Note: the PDK is modified. The flow below ran on ASAP7 with modified .lib files, in which the cells' delays, pin capacitances and power were randomly rescaled. The results are therefore not those of the original ASAP7. The other PDK files (.lef, .gds, wire RC) are unchanged.

<file path="src/rtl/turn_arbiter.sv">
// turn_arbiter: turn-based arbiter that shares the keyboard direction stream
// between two player movement blocks. Each accepted move goes to the player
// whose turn it is. A cooldown follows, and then the turn passes to the other
// player. The arbiter also provides pause handling and per-player move counts.
// Optional feature: define TURN_TIMEOUT_EN to build the turn-forfeit timeout.
// In the default build, timeout_pulse is tied to 0.
module turn_arbiter #(
    parameter int unsigned CNT_W           = 28,
    parameter int unsigned COOLDOWN_CYCLES = 2_500_000,
    parameter int unsigned TIMEOUT_CYCLES  = 250_000_000
) (
    input  logic       clk,
    input  logic       rst,
    input  logic       game_en,
    input  logic       pause,
    input  logic       move_up,
    input  logic       move_down,
    input  logic       move_left,
    input  logic       move_right,
    output logic       p1_up,
    output logic       p1_down,
    output logic       p1_left,
    output logic       p1_right,
    output logic       p2_up,
    output logic       p2_down,
    output logic       p2_left,
    output logic       p2_right,
    output logic       turn,
    output logic [1:0] state,
    output logic [7:0] moves_p1,
    output logic [7:0] moves_p2,
    output logic       timeout_pulse
);

    typedef enum logic [1:0] {
        IDLE    = 2'd0,
        ARMED   = 2'd1,
        LOCKOUT = 2'd2,
        PAUSED  = 2'd3
    } state_t;

    localparam logic [CNT_W-1:0] COOL_LOAD = CNT_W'(COOLDOWN_CYCLES - 1);
    localparam logic [CNT_W-1:0] TO_LOAD   = CNT_W'(TIMEOUT_CYCLES - 1);

    state_t             cur_state, state_n;
    state_t             saved_state, saved_n;
    logic               turn_n;
    logic [CNT_W-1:0]   counter, cnt_n;
    logic [3:0]         p1_q, p1_n;      // {up, down, left, right}
    logic [3:0]         p2_q, p2_n;
    logic [7:0]         m1_n, m2_n;
    logic               to_n;
    logic [3:0]         win;

    assign state = cur_state;
    assign {p1_up, p1_down, p1_left, p1_right} = p1_q;
    assign {p2_up, p2_down, p2_left, p2_right} = p2_q;

    // Register state, the timer, the forwarded pulses and the counters.
    always_ff @(posedge clk or negedge rst) begin
        if (!rst) begin
            cur_state     <= IDLE;
            saved_state   <= ARMED;
            turn          <= 1'b0;
            counter       <= '0;
            p1_q          <= '0;
            p2_q          <= '0;
            moves_p1      <= '0;
            moves_p2      <= '0;
            timeout_pulse <= 1'b0;
        end else begin
            cur_state     <= state_n;
            saved_state   <= saved_n;
            turn          <= turn_n;
            counter       <= cnt_n;
            p1_q          <= p1_n;
            p2_q          <= p2_n;
            moves_p1      <= m1_n;
            moves_p2      <= m2_n;
            timeout_pulse <= to_n;
        end
    end

    // Next-state and output decode. Priority order: game_en low, then pause,
    // then an accepted move, then timer expiry.
    always_comb begin
        state_n = cur_state;
        saved_n = saved_state;
        turn_n  = turn;
        cnt_n   = counter;
        p1_n    = '0;
        p2_n    = '0;
        m1_n    = moves_p1;
        m2_n    = moves_p2;
        to_n    = 1'b0;

        win = '0;
        if (move_up)         win = 4'b1000;
        else if (move_down)  win = 4'b0100;
        else if (move_left)  win = 4'b0010;
        else if (move_right) win = 4'b0001;

        if (!game_en) begin
            state_n = IDLE;
            turn_n  = 1'b0;
        end else begin
            case (cur_state)
                IDLE: begin
                    state_n = ARMED;
                    turn_n  = 1'b0;
                    cnt_n   = TO_LOAD;
                end
                ARMED: begin
                    if (pause) begin
                        state_n = PAUSED;
                        saved_n = ARMED;
                    end else if (win != 4'b0000) begin
                        if (turn) begin
                            p2_n = win;
                            m2_n = moves_p2 + 8'd1;
                        end else begin
                            p1_n = win;
                            m1_n = moves_p1 + 8'd1;
                        end
                        state_n = LOCKOUT;
                        cnt_n   = COOL_LOAD;
                    end
`ifdef TURN_TIMEOUT_EN
                    else if (counter == '0) begin
                        to_n   = 1'b1;
                        turn_n = ~turn;
                        cnt_n  = TO_LOAD;
                    end else begin
                        cnt_n = counter - CNT_W'(1);
                    end
`endif
                end
                LOCKOUT: begin
                    if (pause) begin
                        state_n = PAUSED;
                        saved_n = LOCKOUT;
                    end else if (counter == '0) begin
                        state_n = ARMED;
                        turn_n  = ~turn;
                        cnt_n   = TO_LOAD;
                    end else begin
                        cnt_n = counter - CNT_W'(1);
                    end
                end
                PAUSED: begin
                    if (!pause) state_n = saved_state;
                end
                default: state_n = IDLE;
            endcase
        end
    end

endmodule

</file>
<file path="config.mk">
export PLATFORM = asap7
export DESIGN_NAME = turn_arbiter
export DESIGN_NICKNAME = d
export VERILOG_FILES = /design/src/rtl/turn_arbiter.sv
export SDC_FILE = /design/constraint.sdc
export NUM_CORES = 1
export LEC_CHECK = 0
export ABC_CLOCK_PERIOD_IN_PS = 1600
export BUFFER_PORTS_ARGS = -buffer_cell BUFx2_ASAP7_75t_R
export CAP_MARGIN = 20
export CORE_MARGIN = 1
export CORE_UTILIZATION = 50
export CORNER = WC
export DETAILED_ROUTE_END_ITERATION = 8
export PLACE_DENSITY = 0.8
export SLEW_MARGIN = 10
export SYNTH_ARGS = -nofsm -noshare
export SYNTH_HDL_FRONTEND = slang
export SYNTH_SLANG_ARGS = --single-unit
export WC_NLDM_LIB_FILES = /design/modified/asap7sc7p5t_AO_RVT_SS_nldm_211120.lib /design/modified/asap7sc7p5t_INVBUF_RVT_SS_nldm_220122.lib /design/modified/asap7sc7p5t_OA_RVT_SS_nldm_211120.lib /design/modified/asap7sc7p5t_SIMPLE_RVT_SS_nldm_211120.lib /design/modified/asap7sc7p5t_SEQ_RVT_SS_nldm_220123.lib
</file>
<file path="constraint.sdc">
# times in ps, capacitances in fF
create_clock -name clk -period 1600 [get_ports clk]
set_input_delay 240 -clock clk [delete_from_list [all_inputs] [get_ports clk]]
set_output_delay 240 -clock clk [all_outputs]
set_load 2 [all_outputs]
</file>
<file path="asap7_excerpts/config.mk">
# Excerpt of asap7/config.mk
# The design's config.mk overrides what is set with ?=.
export DONT_USE_CELLS          = *x1p*_ASAP7* *xp*_ASAP7*
export DONT_USE_CELLS          += SDF* ICG*
export IO_PLACER_H             ?= M4
export IO_PLACER_V             ?= M5
export PLACE_DENSITY ?= 0.60
export MIN_ROUTING_LAYER       ?= M2
export MIN_CLK_ROUTING_LAYER   ?= M4
export MAX_ROUTING_LAYER       ?= M7
</file>
<file path="asap7_excerpts/tech.lef">
# Excerpt of asap7/lef/asap7_tech_1x_201209.lef
LAYER M2
  TYPE ROUTING ;
  DIRECTION HORIZONTAL ;
  WIDTH 0.018 ;
  PITCH 0.045 0.036 ;
END M2
LAYER M3
  TYPE ROUTING ;
  DIRECTION VERTICAL ;
  PITCH 0.036 ;
  WIDTH 0.018 ;
END M3
LAYER M4
  TYPE ROUTING ;
  DIRECTION HORIZONTAL ;
  PITCH 0.048 ;
  WIDTH 0.024 ;
END M4
LAYER M5
  TYPE ROUTING ;
  DIRECTION VERTICAL ;
  PITCH 0.048 ;
  WIDTH 0.024 ;
END M5
LAYER M6
  TYPE ROUTING ;
  DIRECTION HORIZONTAL ;
  PITCH 0.064 ;
  WIDTH 0.032 ;
END M6
LAYER M7
  TYPE ROUTING ;
  DIRECTION VERTICAL ;
  PITCH 0.064 ;
  WIDTH 0.032 ;
  TYPE ROUTING ;
  DIRECTION VERTICAL ;
END M7
# Excerpt of asap7/lef/asap7sc7p5t_28_R_1x_220121a.lef
SITE asap7sc7p5t
  CLASS CORE ;
  SIZE 0.054 BY 0.270 ;
END asap7sc7p5t
</file>
<file path="asap7_excerpts/setRC.tcl">
# Excerpt of asap7/setRC.tcl
# kohm/um and fF/um, for estimates until the routed wires are extracted.
set_layer_rc -layer M2 -resistance 4.62311E-02 -capacitance 1.84542E-01
set_layer_rc -layer M3 -resistance 3.63251E-02 -capacitance 1.53955E-01
set_layer_rc -layer M4 -resistance 2.03083E-02 -capacitance 1.89434E-01
set_layer_rc -layer M5 -resistance 1.93005E-02 -capacitance 1.71593E-01
set_layer_rc -layer M6 -resistance 1.18619E-02 -capacitance 1.76146E-01
set_layer_rc -layer M7 -resistance 1.25311E-02 -capacitance 1.47030E-01
set_wire_rc -signal -resistance 3.23151E-02 -capacitance 1.73323E-01
set_wire_rc -clock -resistance 5.13971E-02 -capacitance 1.44549E-01
</file>
<file path="asap7_excerpts/modified/cells.lib">
/* modified .lib: these are not the original PDK's values */
/* Excerpt of the modified library that the flow read. Cells: for some kinds of gate, the type with
   the most instances after synthesis of the first run. It also covers part of the worst setup path
   after synthesis of the first run. Delay tables are given for some arcs of that path, cut to the
   rows and columns near its slews and loads. Where several tables fit an arc's edges, the slowest
   sets its delay; tables that set no delay on this path are left out. The other tables are samples,
   cut to their first index points. Units and nominal conditions, the same in each file, are given
   once. Other cells, attributes and tables are omitted. */
/* /design/modified/asap7sc7p5t_AO_RVT_SS_nldm_211120.lib (modified) */
library (asap7sc7p5t_AO_RVT_SS_nldm_211120) {
  delay_model : table_lookup;
  capacitive_load_unit (1,ff);
  leakage_power_unit : "1pW";
  time_unit : "1ps";
  voltage_unit : "1V";
  nom_voltage : 0.63;
  lu_table_template (delay_template_7x7_x1) {
    variable_1 : input_net_transition;
    variable_2 : total_output_net_capacitance;
  }
  cell (AO21x1_ASAP7_75t_R) {
    area : 0.08748;
    leakage_power () {
      value : 2425.27;
    }
    pin (Y) {
      direction : output;
      function : "(A1 * A2) + (B)";
      timing () {
        related_pin : "A1";
        timing_sense : positive_unate;
        timing_type : combinational;
        cell_rise (delay_template_7x7_x1) {
          index_1 ("5, 10");
          index_2 ("0.72, 1.44, 2.88");
          values ( \
            "23.7945, 28.8578, 38.1864", \
            "25.0121, 30.0784, 39.4057" \
          );
        }
      }
    }
    pin (A1) {
      direction : input;
      capacitance : 0.571102;
    }
    pin (A2) {
      direction : input;
      capacitance : 0.58636;
    }
    pin (B) {
      direction : input;
      capacitance : 0.587347;
    }
  }
}
/* /design/modified/asap7sc7p5t_INVBUF_RVT_SS_nldm_220122.lib (modified) */
library (asap7sc7p5t_INVBUF_RVT_SS_nldm_211120) {
  lu_table_template (delay_template_7x7_x1) {
    variable_1 : input_net_transition;
    variable_2 : total_output_net_capacitance;
  }
  cell (BUFx2_ASAP7_75t_R) {
    area : 0.0729;
    leakage_power () {
      value : 4130.12;
    }
    pin (Y) {
      direction : output;
      function : "A";
    }
    pin (A) {
      direction : input;
      capacitance : 0.59767;
    }
  }
  cell (BUFx3_ASAP7_75t_R) {
    area : 0.08748;
    pin (Y) {
      direction : output;
      function : "A";
      timing () {
        related_pin : "A";
        timing_sense : positive_unate;
        timing_type : combinational;
        cell_fall (delay_template_7x7_x1) {
          index_1 ("10, 20, 40, 80");
          index_2 ("2.88, 5.76");
          values ( \
            "33.3967, 39.7139", \
            "37.4935, 43.826", \
            "45.2517, 51.6081", \
            "57.4791, 64.1138" \
          );
        }
      }
    }
    pin (A) {
      direction : input;
      capacitance : 0.693494;
    }
  }
  cell (INVx1_ASAP7_75t_R) {
    area : 0.04374;
    leakage_power () {
      value : 1336.53;
    }
    pin (Y) {
      direction : output;
      function : "!A";
      timing () {
        related_pin : "A";
        timing_sense : negative_unate;
        timing_type : combinational;
        cell_fall (delay_template_7x7_x1) {
          index_1 ("5, 10");
          index_2 ("0.72, 1.44, 2.88");
          values ( \
            "7.61472, 10.9413, 17.4934", \
            "9.43619, 12.6665, 19.2807" \
          );
        }
      }
    }
    pin (A) {
      direction : input;
      capacitance : 0.601917;
    }
  }
}
/* /design/modified/asap7sc7p5t_OA_RVT_SS_nldm_211120.lib (modified) */
library (asap7sc7p5t_OA_RVT_SS_nldm_211120) {
  lu_table_template (delay_template_7x7_x1) {
    variable_1 : input_net_transition;
    variable_2 : total_output_net_capacitance;
  }
  cell (OA21x2_ASAP7_75t_R) {
    area : 0.10206;
    leakage_power () {
      value : 2545.59;
    }
    pin (Y) {
      direction : output;
      function : "(A1 * B) + (A2 * B)";
      timing () {
        related_pin : "A1";
        timing_sense : positive_unate;
        timing_type : combinational;
        cell_rise (delay_template_7x7_x1) {
          index_1 ("5, 10");
          index_2 ("1.44, 2.88, 5.76");
          values ( \
            "23.2519, 27.7196, 35.5175", \
            "24.4309, 28.9047, 36.7051" \
          );
        }
      }
    }
    pin (A1) {
      direction : input;
      capacitance : 0.554045;
    }
    pin (A2) {
      direction : input;
      capacitance : 0.586358;
    }
    pin (B) {
      direction : input;
      capacitance : 0.574137;
    }
  }
}
/* /design/modified/asap7sc7p5t_SIMPLE_RVT_SS_nldm_211120.lib (modified) */
library (asap7sc7p5t_SIMPLE_RVT_SS_nldm_211120) {
  lu_table_template (delay_template_7x7_x1) {
    variable_1 : input_net_transition;
    variable_2 : total_output_net_capacitance;
  }
  power_lut_template (power_template_7x7_x1) {
    variable_1 : input_transition_time;
    variable_2 : total_output_net_capacitance;
  }
  cell (AND4x1_ASAP7_75t_R) {
    area : 0.10206;
    leakage_power () {
      value : 1715.42;
    }
    pin (Y) {
      direction : output;
      function : "(A * B * C * D)";
      timing () {
        related_pin : "A";
        timing_sense : positive_unate;
        timing_type : combinational;
        cell_rise (delay_template_7x7_x1) {
          index_1 ("5, 10");
          index_2 ("0.72, 1.44, 2.88");
          values ( \
            "38.0072, 44.3263, 55.0495", \
            "39.0146, 45.3111, 55.9544" \
          );
        }
      }
      internal_power () {
        related_pin : "D";
        rise_power (power_template_7x7_x1) {
          index_1 ("5, 10, 20");
          index_2 ("0.72, 1.44");
          values ( \
            "0.104869, 0.107772", \
            "0.102504, 0.105133", \
            "0.0989527, 0.101623" \
          );
        }
      }
    }
    pin (A) {
      direction : input;
      capacitance : 0.652612;
    }
    pin (B) {
      direction : input;
      capacitance : 0.60291;
    }
    pin (C) {
      direction : input;
      capacitance : 0.598625;
    }
    pin (D) {
      direction : input;
      capacitance : 0.621248;
    }
  }
  cell (NAND2x1_ASAP7_75t_R) {
    area : 0.08748;
    leakage_power () {
      value : 1509.45;
    }
    pin (Y) {
      direction : output;
      function : "(!A) + (!B)";
      timing () {
        related_pin : "A";
        timing_sense : negative_unate;
        timing_type : combinational;
        cell_rise (delay_template_7x7_x1) {
          index_1 ("5, 10, 20");
          index_2 ("0.72, 1.44, 2.88");
          values ( \
            "16.1529, 21.2748, 31.3027", \
            "17.9272, 23.0931, 33.1626", \
            "21.7448, 26.8793, 36.9491" \
          );
        }
      }
    }
    pin (A) {
      direction : input;
      capacitance : 0.998891;
    }
    pin (B) {
      direction : input;
      capacitance : 0.9984;
    }
  }
  cell (NOR2x1_ASAP7_75t_R) {
    area : 0.08748;
    leakage_power () {
      value : 2529.23;
    }
    pin (Y) {
      direction : output;
      function : "(!A * !B)";
      timing () {
        related_pin : "A";
        timing_sense : negative_unate;
        timing_type : combinational;
        cell_rise (delay_template_7x7_x1) {
          index_1 ("5, 10, 20");
          index_2 ("0.72, 1.44");
          values ( \
            "14.5025, 19.3386", \
            "16.1999, 21.0719", \
            "19.1383, 24.0467" \
          );
        }
      }
    }
    pin (A) {
      direction : input;
      capacitance : 1.17526;
    }
    pin (B) {
      direction : input;
      capacitance : 1.19457;
    }
  }
  cell (OR3x1_ASAP7_75t_R) {
    area : 0.08748;
    leakage_power () {
      value : 2643.83;
    }
    pin (Y) {
      direction : output;
      function : "(A) + (B) + (C)";
    }
    pin (A) {
      direction : input;
      capacitance : 0.505245;
    }
    pin (B) {
      direction : input;
      capacitance : 0.470031;
    }
    pin (C) {
      direction : input;
      capacitance : 0.47051;
    }
  }
  cell (OR5x1_ASAP7_75t_R) {
    area : 0.11664;
    pin (Y) {
      direction : output;
      function : "(A) + (B) + (C) + (D) + (E)";
      timing () {
        related_pin : "D";
        timing_sense : positive_unate;
        timing_type : combinational;
        cell_fall (delay_template_7x7_x1) {
          index_1 ("40, 80");
          index_2 ("0.72, 1.44, 2.88");
          values ( \
            "94.1322, 102.911, 116.776", \
            "101.164, 109.95, 123.773" \
          );
        }
      }
      timing () {
        related_pin : "E";
        timing_sense : positive_unate;
        timing_type : combinational;
        cell_fall (delay_template_7x7_x1) {
          index_1 ("20, 40");
          index_2 ("0.72, 1.44, 2.88, 5.76");
          values ( \
            "91.4046, 100.185, 114.044, 136.452", \
            "95.2279, 104.004, 117.899, 140.28" \
          );
        }
      }
    }
    pin (A) {
      direction : input;
      capacitance : 0.444413;
    }
    pin (B) {
      direction : input;
      capacitance : 0.39996;
    }
    pin (C) {
      direction : input;
      capacitance : 0.398538;
    }
    pin (D) {
      direction : input;
      capacitance : 0.399716;
    }
    pin (E) {
      direction : input;
      capacitance : 0.433936;
    }
  }
  cell (TIEHIx1_ASAP7_75t_R) {
    area : 0.04374;
    leakage_power () {
      value : 1.67021;
    }
    pin (H) {
      direction : output;
      function : "1";
    }
  }
  cell (XNOR2x2_ASAP7_75t_R) {
    area : 0.16038;
    leakage_power () {
      value : 6822.32;
    }
    pin (Y) {
      direction : output;
      function : "(A * B) + (!A * !B)";
      timing () {
        related_pin : "B";
        timing_sense : negative_unate;
        timing_type : combinational;
        when : "!A";
        cell_rise (delay_template_7x7_x1) {
          index_1 ("20, 40, 80");
          index_2 ("1.44, 2.88");
          values ( \
            "30.8754, 34.3268", \
            "34.5875, 38.0448", \
            "39.7402, 43.1877" \
          );
        }
      }
      internal_power () {
        related_pin : "B";
        when : "!A";
        rise_power (power_template_7x7_x1) {
          index_1 ("5, 10, 20");
          index_2 ("1.44, 2.88, 5.76");
          values ( \
            "0.337792, 0.342612, 0.347277", \
            "0.334701, 0.339419, 0.344102", \
            "0.331652, 0.336398, 0.341104" \
          );
        }
      }
    }
    pin (A) {
      direction : input;
      capacitance : 1.16383;
    }
    pin (B) {
      direction : input;
      capacitance : 1.10784;
    }
  }
}
/* /design/modified/asap7sc7p5t_SEQ_RVT_SS_nldm_220123.lib (modified) */
library (asap7sc7p5t_SEQ_RVT_SS_nldm_220123) {
  lu_table_template (delay_template_7x7) {
    variable_1 : input_net_transition;
    variable_2 : total_output_net_capacitance;
  }
  power_lut_template (passive_power_template_7x1) {
    variable_1 : input_transition_time;
  }
  cell (DFFASRHQNx1_ASAP7_75t_R) {
    area : 0.37908;
    leakage_power () {
      value : 7848.6;
    }
    pin (QN) {
      direction : output;
      function : "IQN";
      timing () {
        related_pin : "CLK";
        timing_sense : non_unate;
        timing_type : rising_edge;
        cell_rise (delay_template_7x7) {
          index_1 ("5, 10");
          index_2 ("0.72, 1.44");
          values ( \
            "67.1159, 74.3523", \
            "68.7553, 76.0048" \
          );
        }
      }
    }
    pin (CLK) {
      direction : input;
      capacitance : 0.420963;
      internal_power () {
        when : "(!D * !RESETN * !SETN * !QN)";
        rise_power (passive_power_template_7x1) {
          index_1 ("5, 10");
          values ( \
            "0.2059, 0.204375" \
          );
        }
      }
    }
    pin (D) {
      direction : input;
      capacitance : 0.511977;
    }
    pin (RESETN) {
      direction : input;
      capacitance : 0.682904;
    }
    pin (SETN) {
      direction : input;
      capacitance : 0.995618;
    }
    ff (IQN,IQNN) {
      clear : "!SETN";
      clocked_on : "CLK";
      next_state : "!D";
      preset : "!RESETN";
    }
  }
}
</file>
The following results are with the modified .lib, not the original.
The excerpt's cells in the synthesized netlist of the first run

Cells by type:

| cell type        | count | total area (um2) |
|---|---|---|
| DFFASRHQNx1      | 57    | 21.608 |
| INVx1            | 43    | 1.881 |
| AND4x1           | 22    | 2.245 |
| XNOR2x2          | 17    | 2.726 |
| OA21x2           | 16    | 1.633 |
| NAND2x1          | 16    | 1.400 |
| AO21x1           | 12    | 1.050 |
| OR3x1            | 10    | 0.875 |
| BUFx2            | 9     | 0.656 |
| NOR2x1           | 7     | 0.612 |
| OR5x1            | 3     | 0.350 |
| BUFx3            | 1     | 0.087 |
| TIEHIx1          | 1     | 0.044 |
| other types (25) | 106   | 11.999 |
| total            | 320   | 47.166 |

Slew, load and delay along the worst setup path after synthesis of the first run

Ideal clock, no wire load.

Path kind: input -> register
Arrival at the input port: 240.0 ps

Arc by arc:

| cell type | arc  | edge in and out | slew at the input (ps) | output load (fF) | cell delay (ps) | output arrival (ps) |
|---|---|---|---|---|---|---|
| INVx1     | A->Y | rise->fall      | 0.0                    | 1.99             | 11.7            | 251.7 |
| OR5x1     | E->Y | fall->fall      | 20.7                   | 3.24             | 117.0           | 368.6 |
| OR5x1     | D->Y | fall->fall      | 64.9                   | 0.69             | 98.2            | 466.8 |
| BUFx3     | A->Y | fall->fall      | 32.3                   | 3.84             | 44.4            | 511.2 |
| OR5x1     | E->Y | fall->fall      | 23.1                   | 1.00             | 95.4            | 606.6 |
| XNOR2x2   | B->Y | fall->rise      | 36.5                   | 0.51             | 31.7            | 638.3 |

Arrival time: 638.3 ps
Data required time: 1570.8 ps
Setup slack: 932.5 ps

The following results are with the modified .lib, not the original.
==> out/qor.yml, run 1 <==
status: "complete, no violations"
grt_pass1_wl_um: 1430
dp_hpwl_um: 660
synth_area_um2: 47.2
grt_max_degree: 31
ios: 36
cts_tree: "built"
slew_viol_final: 0
cts.clk_slew.worst_paths_ps: 59
via_per_inst: 6.81
holdBufCountCts: 0
hold_path_class: "flop to flop"
dieWidth_um: 11.7
rsz0062_at_grt: "false"
ys_types: 38
die_area_um2: 137
cp.required_ps: 1691
min_period_ps: 658
whs_ps: 71.9
core_area_um2: 91.3
start_util_pct: 51.6
p_int_uw: 63.3
hold_viol_final: 0
place.gp.congestion: 0.570
clk_path_buf_depth: 2
critical_path_buf_inv_count: 1
worst_pin_slew_ps: 220
final_util_pct: 60.2
maxCapViolations: 0
switching_share_pct: 37.5
p_seq_share_pct: 41.5
yosysWarnings: 1
setup_ws_ps: 942
cp_top_family: "simple AND/OR/NAND/NOR gates"
max_freq_mhz: 1520
die_y_um: 11.7
netlist_instances: 320
ys_ff_latch: 57
cts-root-buf: "BUFx2"
critPathArrivalTime_ps: 749
finalSetupViolCount: 0
finalClockSkew_ps: 12.8
drtAntennaViolNets: 0
cts_resized: 0
clkSinkCount: 57
cp-start-kind: "flop"
port_buffers: 34
syn_avg_cell_area_um2: 0.147
critPathMaxStageDelay_ps: 166
grt_pass1_vias: 3013
cellLeakagePower_uw: 0.910
cts_made_buffers: 9
wl_um: 866
synthArstFlopShare_pct: 100
crit_type: "flop to flop"
vias: 3312
synth_top_flop_cell: "DFFASRHQNx1"
yosysSeqAreaShare_pct: 45.8
critPathSlowestCell: "DFFASRHQNx1"
row_count: 35
path_common_cell: "OR5x1"
post_drt_wl_per_cell_um: 1.78
htree_levels: 3
fin_nets: 419
dr.pass1.iters: 3
grt-ovfl-total: 0
grt_use_total_pct: 8.11
drive_gt1_share_pct: 29.8
clk_latency_ps: 115
fin_crit_sh_pct: 41.1
combPwrFrac_pct: 31.3
slew_headroom_pct: 31.4
cts_setup_buffers: 0
final_cell_mix: "57 x DFFASRHQNx1, 57 x TIEHIx1, 43 x INVx1, 43 x BUFx2, 22 x AND4x1"
num_antenna_cells: 0
crit_chain: "INVx2 > OR5x1 > OR5x1 > OR5x1 > XNOR2x2"
p_switching_uw: 38.6
fin_area_um2: 55.0
syn_to_final_growth_pct: 16.5
clockPowerShare_pct: 27.2
place_area_um2: 53.3
power.density_nw_per_um2: 1870
peakVddDrop_v: 0.000706
drtIter0Drc: 123
path_max_fanout: 14
setup_tns_ps: 0
place_ws_ps: 838
critPathCaptureType: "flop"
drcViolationCount: 0
-- cells by family after synthesis --
logic type                Yosys count  synth area share [%]
buffers and inverters              56                  6.18
AOI/OAI and AO/OA                  72                  18.4
other                               2                 0.185
and+or+nand+nor                   113                  22.7
DFF                                57                  45.8
xor gates and xnor gates           20                  6.80
-- flip-flops by register name, indices dropped and copies added (netlist names) --
| name | cells |
|---|---|
| moves_p2 | 8 |
| p1_q | 4 |
| state | 2 |
| turn | 1 |
| p2_q | 4 |
| moves_p1 | 8 |
| saved_state | 2 |
| counter | 28 |
-- Yosys cell counts (all sizes together), types with 7 or more instances --
master	number	share of area [%]
AND2	21	3.9
AND3	19	3.5
AND4	22	4.8
AO21	12	2.2
AOI21	10	2.5
BUF	11	1.9
DFFASRHQN	57	46
INV	45	4.3
NAND2	16	3.0
NOR2	7	1.3
OA21	16	3.5
OAI21	11	2.7
OR3	10	1.9
XNOR2	17	5.8
-- per-stage QoR --
step,instances,power [µW]
global route,486,107
detailed placement,470,75.5
finish,486,103
floorplan,376,68.2
CTS,486,103
global placement,470,74.9
-- power by group through the flow --
stage | combinational [µW] | sequential (µW) | clock (µW)
global route | 33.8 | 43.2 | 29.5
global placement | 31.7 | 43.2 | 0
detailed placement | 32.1 | 43.5 | 0
floorplan | 26.9 | 41.3 | 0
finish | 32.2 | 42.7 | 28.0
CTS | 32.2 | 42.6 | 28.2
-- metal layers --
| metal | vias up | wire (µm) | track usage [%] |
|---|---|---|---|
| M6 | 0 | 0 | 0 |
| M3 | 229 | 430 | 15.7 |
| M2 | 1813 | 314 | 18.8 |
| M4 | 40 | 88 | 1.88 |
| M1 | 1230 | - | - |
| M5 | 0 | 32 | 3.47 |
| M7 | - | 0 | 0 |
-- path summary, 6_finish.rpt --
kind                        startpoint           to  slack, ps  cells past startpoint
setup / recovery              state[1]  moves_p1[7]        942                      5
hold / removal             counter[13]  counter[13]         72                      1
setup reg to reg              state[1]  moves_p1[7]        942                      5
hold reg to reg            counter[13]  counter[13]         72                      1
max in group asynchronous          rst   counter[2]       1257                      2
min in group asynchronous          rst  moves_p2[6]        141                      1
-- area by class of cell --
type | count | area [µm²]
tie | 58 | 2.54
inverter | 45 | 2.03
sequential | 57 | 21.6
tap | 70 | 2.04
clock inverter | 5 | 0.437
timing repair buffer | 35 | 2.57
fill | 478 | 36.4
multi-input combinational | 205 | 22.6
clock buffer | 11 | 1.18
(Power assumes the default switching activity.)
==> run 2: changes to the inputs <==
--- a/config.mk
+++ b/config.mk
@@ -5,14 +5,14 @@
 export SDC_FILE = /design/constraint.sdc
 export NUM_CORES = 1
 export LEC_CHECK = 0
-export ABC_CLOCK_PERIOD_IN_PS = 1600
+export ABC_CLOCK_PERIOD_IN_PS = 600
 export BUFFER_PORTS_ARGS = -buffer_cell BUFx2_ASAP7_75t_R
 export CAP_MARGIN = 20
 export CORE_MARGIN = 1
 export CORE_UTILIZATION = 50
 export CORNER = WC
 export DETAILED_ROUTE_END_ITERATION = 8
-export PLACE_DENSITY = 0.8
+export PLACE_DENSITY = 0.83
 export SLEW_MARGIN = 10
 export SYNTH_ARGS = -nofsm -noshare
 export SYNTH_HDL_FRONTEND = slang
==> constraint.sdc (replaced) <==
# times in ps, capacitances in fF
create_clock -name clk -period 600 [get_ports clk]
set_input_delay 90 -clock clk [delete_from_list [all_inputs] [get_ports clk]]
set_output_delay 90 -clock clk [all_outputs]
set_load 2 [all_outputs]
The following results are with the modified .lib, not the original.
==> run 2 against run 1 <==
Maximum frequency is 27% higher; non-clock buffer count increased by 10; power rose to 2.6 times the previous value; sequential power grew to 2.6 times the previous value; via count shrank 0.24%; clock power grew to 2.6 times the previous value; largest cell class unchanged; die area stayed put; register-to-register slack lost 860 ps; core utilization grew 0.75 points; clock skew up 1.2 ps; final area rose by 1.2%; sequential share of layout area fell by 0.48 points.
==> out/qor.yml, run 2 (synthesis gave the netlist of run 1 again) <==
status: "complete, no violations"
grt-ovfl-total: 0  # unchanged
port_buffers: 34  # unchanged
critPathCaptureType: "flop"
seqCellArea_um2: 21.6  # unchanged
fill_cells: 469  # -1.9%
hold_path_class: "input pin to flop"
hold_end: "p2_q[3]"
die_y_um: 11.7  # unchanged
setup_tns_ps: 0  # unchanged
hold_depth: 2  # +1
post_drt_wl_per_cell_um: 1.70  # -4.7%
critPathArrivalTime_ps: 610  # -140 ps
drive_gt1_share_pct: 31.5  # +1.6 points
cellLeakagePower_uw: 0.931  # +2.4%
wl_um: 842  # -2.8%
fin_crit_sh_pct: 86.6  # +45 points
fin_nets: 429  # +2.4%
cts-root-buf: "BUFx2"
grt_pass1_vias: 3139  # +4.2%
largestRegisters: "counter: 28 flops, moves_p1: 8 flops, moves_p2: 8 flops"
place.gp.congestion: 0.589  # +3.4%
drtIter0Drc: 85  # -31%
slew_headroom_pct: 27.4  # -4.0 points
timing.rr.start: "state[0]"
r2r_slack_ps: 80  # -861 ps
htree_levels: 3  # unchanged
clkSinkCount: 57  # unchanged
clk_path_buf_depth: 2  # unchanged
power.density_nw_per_um2: 4890  # +160%
worst_pin_slew_ps: 232  # +12.7 ps
cts_made_buffers: 9  # unchanged
r2r-end: "moves_p1[7]"
drcViolationCount: 0  # unchanged
wl_m4_um: 74  # -16%
ios: 36  # unchanged
cp-start-kind: "flop"
drtAntennaViolNets: 0  # unchanged
dieWidth_um: 11.7  # unchanged
cts_tree: "built"
final_util_pct: 60.9  # +0.75 points
finalSetupViolCount: 0  # unchanged
core_area_um2: 91.3  # unchanged
via_per_inst: 6.66  # -2.3%
largest_reg_flops: 28  # unchanged
num_antenna_cells: 0  # unchanged
cts_resized: 0  # unchanged
wl_m2_um: 300  # -4.5%
peakVddDrop_v: 0.00209  # +200%
dr.pass1.iters: 4  # +1
syn_to_final_growth_pct: 18.0
multi_input_area_um2: 22.6  # unchanged
die_area_um2: 137  # unchanged
path_max_fanout: 7  # -7
clk_latency_ps: 114  # about the same
holdCritStartpoint: "move_up"
top_register: "counter"
row_count: 35  # unchanged
rr_worst_depth: 4  # -1
finalClockSkew_ps: 14.1  # +1.24 ps
cts_setup_buffers: 0  # unchanged
start_util_pct: 51.6  # unchanged
grt_pass1_wl_um: 1410  # -1.4%
maxCapViolations: 0  # unchanged
dp_hpwl_um: 641  # -2.9%
cp.required_ps: 690  # -1001 ps
min_period_ps: 520  # -139 ps
hold_viol_final: 0  # unchanged
grt_use_total_pct: 7.87  # -0.24 points
slew_viol_final: 0  # unchanged
vias: 3304  # -0.24%
final_cell_mix: "57 x DFFASRHQNx1, 57 x TIEHIx1, 53 x BUFx2"
crit_type: "flop to flop"
wl_m3_um: 432  # +0.47%
max_freq_mhz: 1920  # +27%
rsz0062_at_grt: "false"
cts.clk_slew.worst_paths_ps: 64  # +5 ps
grt_max_degree: 47  # +52%
==> run 2: area by class of cell <==
class,instances,share of cell area [%]
Timing Repair Buffer,45,5.92
Tie cell,58,4.56
Inverter,45,3.64
Multi-Input combinational cell,205,40.5
Clock inverter,5,0.865
Clock buffer,11,1.97
Sequential cell,57,38.8
Tap cell,70,3.67
==> run 2: power breakdown <==
group / internal, µW / total [µW] / switching (µW) / leakage [µW]
registers: 91.3 / 111 / 19.8 / 0.267
clock network: 34.5 / 72.1 / 37.5 / 0.0536
logic: 42.2 / 88.6 / 45.8 / 0.610
==> run 2: timing repair <==
item	CTS	global route
hold buffers	0	3
setup endpoints to repair	0	0
endpoints found under the hold margin	0	6
==> run 2: critical path, stage by stage, from the launching register on <==
cell         delay [ps]
DFFASRHQNx1         123
OR5x1               100
OR5x1               133
OR5x1               107
XNOR2x2              32
==> run 2: worst max-delay path by stage <==
stage	start	end	cells past startpoint
after CTS	state[0]	moves_p1[7]	4
after global placement	game_en	moves_p1[7]	6
after detailed placement	pause	moves_p1[7]	5
final	state[0]	moves_p1[7]	4
after global routing	state[0]	moves_p1[7]	4
after floorplan	state[1]	moves_p1[7]	6
==> run 2: metal layers <==
metal / global-route usage (%) / share of wire (%) / vias up
M7: 0 / 0 / -
M6: 0 / 0 / 0
M5: 3.50 / 4.2 / 0
M4: 1.65 / 8.8 / 35
M3: 15.9 / 51 / 194
M2: 17.6 / 36 / 1825
M1: - / - / 1250
==> run 2: per-stage QoR <==
| stage | total power (µW) | setup slack (ps) | area (µm²) | hold WS, ps | instances |
|---|---|---|---|---|---|
| final | 272 | 80.5 | 55.6 | 12.6 | 496 |
| after global routing | 282 | 76.8 | 55.6 | 2.87 | 496 |
| after CTS | 272 | 81.8 | 55.4 | 0.480 | 493 |
| after detailed placement | 202 | 65.1 | 53.8 | 74.1 | 477 |
| after global placement | 200 | 72.5 | 53.8 | 72.0 | 477 |
| after floorplan | 181 | 60.4 | 49.6 | 51.9 | 376 |
==> run 3: changes to the inputs <==
--- a/config.mk
+++ b/config.mk
@@ -8,11 +8,13 @@
 export ABC_CLOCK_PERIOD_IN_PS = 600
 export BUFFER_PORTS_ARGS = -buffer_cell BUFx2_ASAP7_75t_R
 export CAP_MARGIN = 20
+export CELL_PAD_IN_SITES_DETAIL_PLACEMENT = 0
+export CELL_PAD_IN_SITES_GLOBAL_PLACEMENT = 1
 export CORE_MARGIN = 1
-export CORE_UTILIZATION = 50
+export CORE_UTILIZATION = 44
 export CORNER = WC
 export DETAILED_ROUTE_END_ITERATION = 8
-export PLACE_DENSITY = 0.83
+export PLACE_DENSITY = 0.87
 export SLEW_MARGIN = 10
 export SYNTH_ARGS = -nofsm -noshare
 export SYNTH_HDL_FRONTEND = slang
The following results are with the modified .lib, not the original.
==> run 3 against run 2 <==
Global-route usage down 0.33 points; critical endpoint unchanged; critical path depth unchanged; register-to-register slack about the same; sequential cell count unchanged; largest power group unchanged.
==> out/qor.yml, run 3 (synthesis gave the netlist of run 1 again) <==
crit_chain: "OR5x1 > OR5x1 > OR5x1 > XNOR2x2"
finalClockSkew_ps: 13.7  # -0.308 ps
cp.required_ps: 701  # +11 ps
cts-root-buf: "BUFx2"
dieWidth_um: 12.4  # +5.5%
cts_setup_buffers: 0  # unchanged
num_antenna_cells: 0  # unchanged
drcViolationCount: 0  # unchanged
max_freq_mhz: 1930  # +0.20%
via_per_inst: 6.64  # -0.30%
wl_um: 878  # +4.3%
setup_tns_ps: 0  # unchanged
wl_m3_um: 427  # -1.2%
dr.max_layer_used: "M5"
switching_share_pct: 38.2  # +0.27 points
port_buffers: 34  # unchanged
ios: 36  # unchanged
grt_use_total_pct: 7.54  # -0.33 points
syn_to_final_growth_pct: 18.7
clk_path_buf_depth: 2  # unchanged
place.gp.congestion: 0.577  # -2.1%
crit_type: "flop to flop"
top_register: "counter"
start_util_pct: 44.6  # -7.1 points
dp_hpwl_um: 651  # +1.7%
grt_pass1_vias: 3094  # -1.4%
critPathMaxStageDelay_ps: 130  # -3 ps
path_common_cell: "OR5x1"
status: "complete, no violations"
die_area_um2: 153  # +11%
p_switching_uw: 104  # +0.59%
hold_path_class: "input pin to asynchronous set/reset pin"
cts_tree: "built"
largestRegisters: "counter: 28 flops, moves_p1: 8 flops, moves_p2: 8 flops"
wl_m4_um: 79  # +6.8%
grt_pass1_wl_um: 1480  # +4.6%
clockPowerShare_pct: 26.4  # about the same
core_area_um2: 106  # +16%
wl_m2_um: 336  # +12%
fill_cells: 539  # +15%
seqCellArea_um2: 21.6  # unchanged
finalSetupViolCount: 0  # unchanged
multi_input_area_um2: 22.6  # unchanged
critPathSlowestCell: "DFFASRHQNx1"
dr.pass1.iters: 4  # unchanged
path_max_fanout: 8  # +1
r2r_slack_ps: 82  # about the same
critPathArrivalTime_ps: 620  # +10 ps
die_y_um: 12.4  # +5.5%
drtAntennaViolNets: 0  # unchanged
p_total_uw: 272  # -0.11%
fin_crit_sh_pct: 86.4  # -0.17 points
clk_latency_ps: 117  # +2 ps
rsz0062_at_grt: "false"
cts_made_buffers: 9  # unchanged
fin_nets: 432  # +0.70%
maxCapViolations: 0  # unchanged
slew_viol_final: 0  # unchanged
grt_max_degree: 45  # -4.3%
drtIter0Drc: 138  # +62%
fin_cells: 505  # +1.8%
cellLeakagePower_uw: 0.937  # +0.66%
cp-start-kind: "flop"
peakVddDrop_v: 0.00167  # -20%
p_int_uw: 167  # -0.55%
cts.clk_slew.worst_paths_ps: 63  # about the same
drive_gt1_share_pct: 31.9  # +0.48 points
slew_headroom_pct: 28.2  # +0.72 points
p_seq_share_pct: 41.0  # about the same
power.density_nw_per_um2: 4850  # -0.76%
critPathCaptureType: "flop"
htree_levels: 3  # unchanged
grt-ovfl-total: 0  # unchanged
final_cell_mix: "57 x DFFASRHQNx1, 57 x TIEHIx1, 56 x BUFx2"
hold_viol_final: 0  # unchanged
clkSinkCount: 57  # unchanged
post_drt_wl_per_cell_um: 1.74  # +2.4%
worst_pin_slew_ps: 230  # -2.30 ps
min_period_ps: 518  # -1.03 ps
row_count: 38  # +8.6%
combPwrFrac_pct: 32.7  # about the same
largest_reg_flops: 28  # unchanged
dp_cells: 485  # +1.7%
vias: 3354  # +1.5%
## run 3: cell types whose count changed in the layout (fill, tap and decap cells not counted)
| cell | previous run | this run |
|---|---|---|
| INVx3 | 1 | 0 |
| BUFx8 | 1 | 0 |
| BUFx2 | 53 | 56 |
| BUFx6f | 0 | 1 |
| INVx5 | 2 | 1 |
| INVx4 | 2 | 4 |
## run 3: routing by layer
| layer | GRT usage [%] | vias to the layer above |
|---|---|---|
| M4 | 2.33 | 36 |
| M1 | - | 1256 |
| M7 | 0 | - |
| M3 | 14.2 | 171 |
| M2 | 17.3 | 1891 |
| M6 | 0 | 0 |
| M5 | 3.45 | 0 |
## run 3: final timing paths
check                             from     endpoint  cells after the start
setup / recovery              state[0]  moves_p1[7]                      4
hold / removal                     rst  counter[15]                      1
setup reg to reg              state[0]  moves_p1[7]                      4
hold reg to reg            counter[13]  counter[13]                      1
max in group asynchronous          rst  moves_p1[6]                      2
min in group clk             move_left      p2_q[1]                      3
## run 3: layout make-up
cell class	instances	share of cell area, %
Tie cell	58	4.53
Clock buffer	11	1.90
Timing Repair Buffer	48	6.27
Multi-Input combinational cell	205	40.3
Clock inverter	5	0.859
Inverter	45	3.62
Tap cell	76	3.96
Sequential cell	57	38.6
## run 3: metrics by stage
stage / setup slack [ps] / hold WS [ps] / cell area [µm²] / util [%]
2_1_floorplan: 60.4 / 51.9 / 49.6 / -
3_3_place_gp: 71.0 / 72.8 / 54.2 / 51.2
3_5_place_dp: 65.0 / 73.2 / 54.2 / 51.2
4_1_cts: 84.1 / 8.64 / 56.0 / 52.9
5_1_grt: 73.8 / 9.20 / 56.0 / 52.9
6_report: 81.5 / 12.3 / 56.0 / 52.9
## run 3: worst max-delay path, delay by kind of cell (launching register included)
kind / cells / cell delay (ps)
flops: 1 / 130
simple gates: 3 / 340
xor+xnor: 1 / 32
## run 3: power by group through the flow
stage               Clock [µW]  Combinational [µW]  Sequential [µW]
finish                    71.7                88.7              111
global route              76.5                93.6              113
CTS                       72.9                89.0              111
detailed placement           0                88.3              113
global placement             0                87.6              113
floorplan                    0                70.8              110
## run 3: what timing repair did
| item | CTS | global route |
|---|---|---|
| hold endpoints to repair | 7 | 0 |
| hold buffers | 4 | 0 |
| gates resized for setup | 0 | 0 |
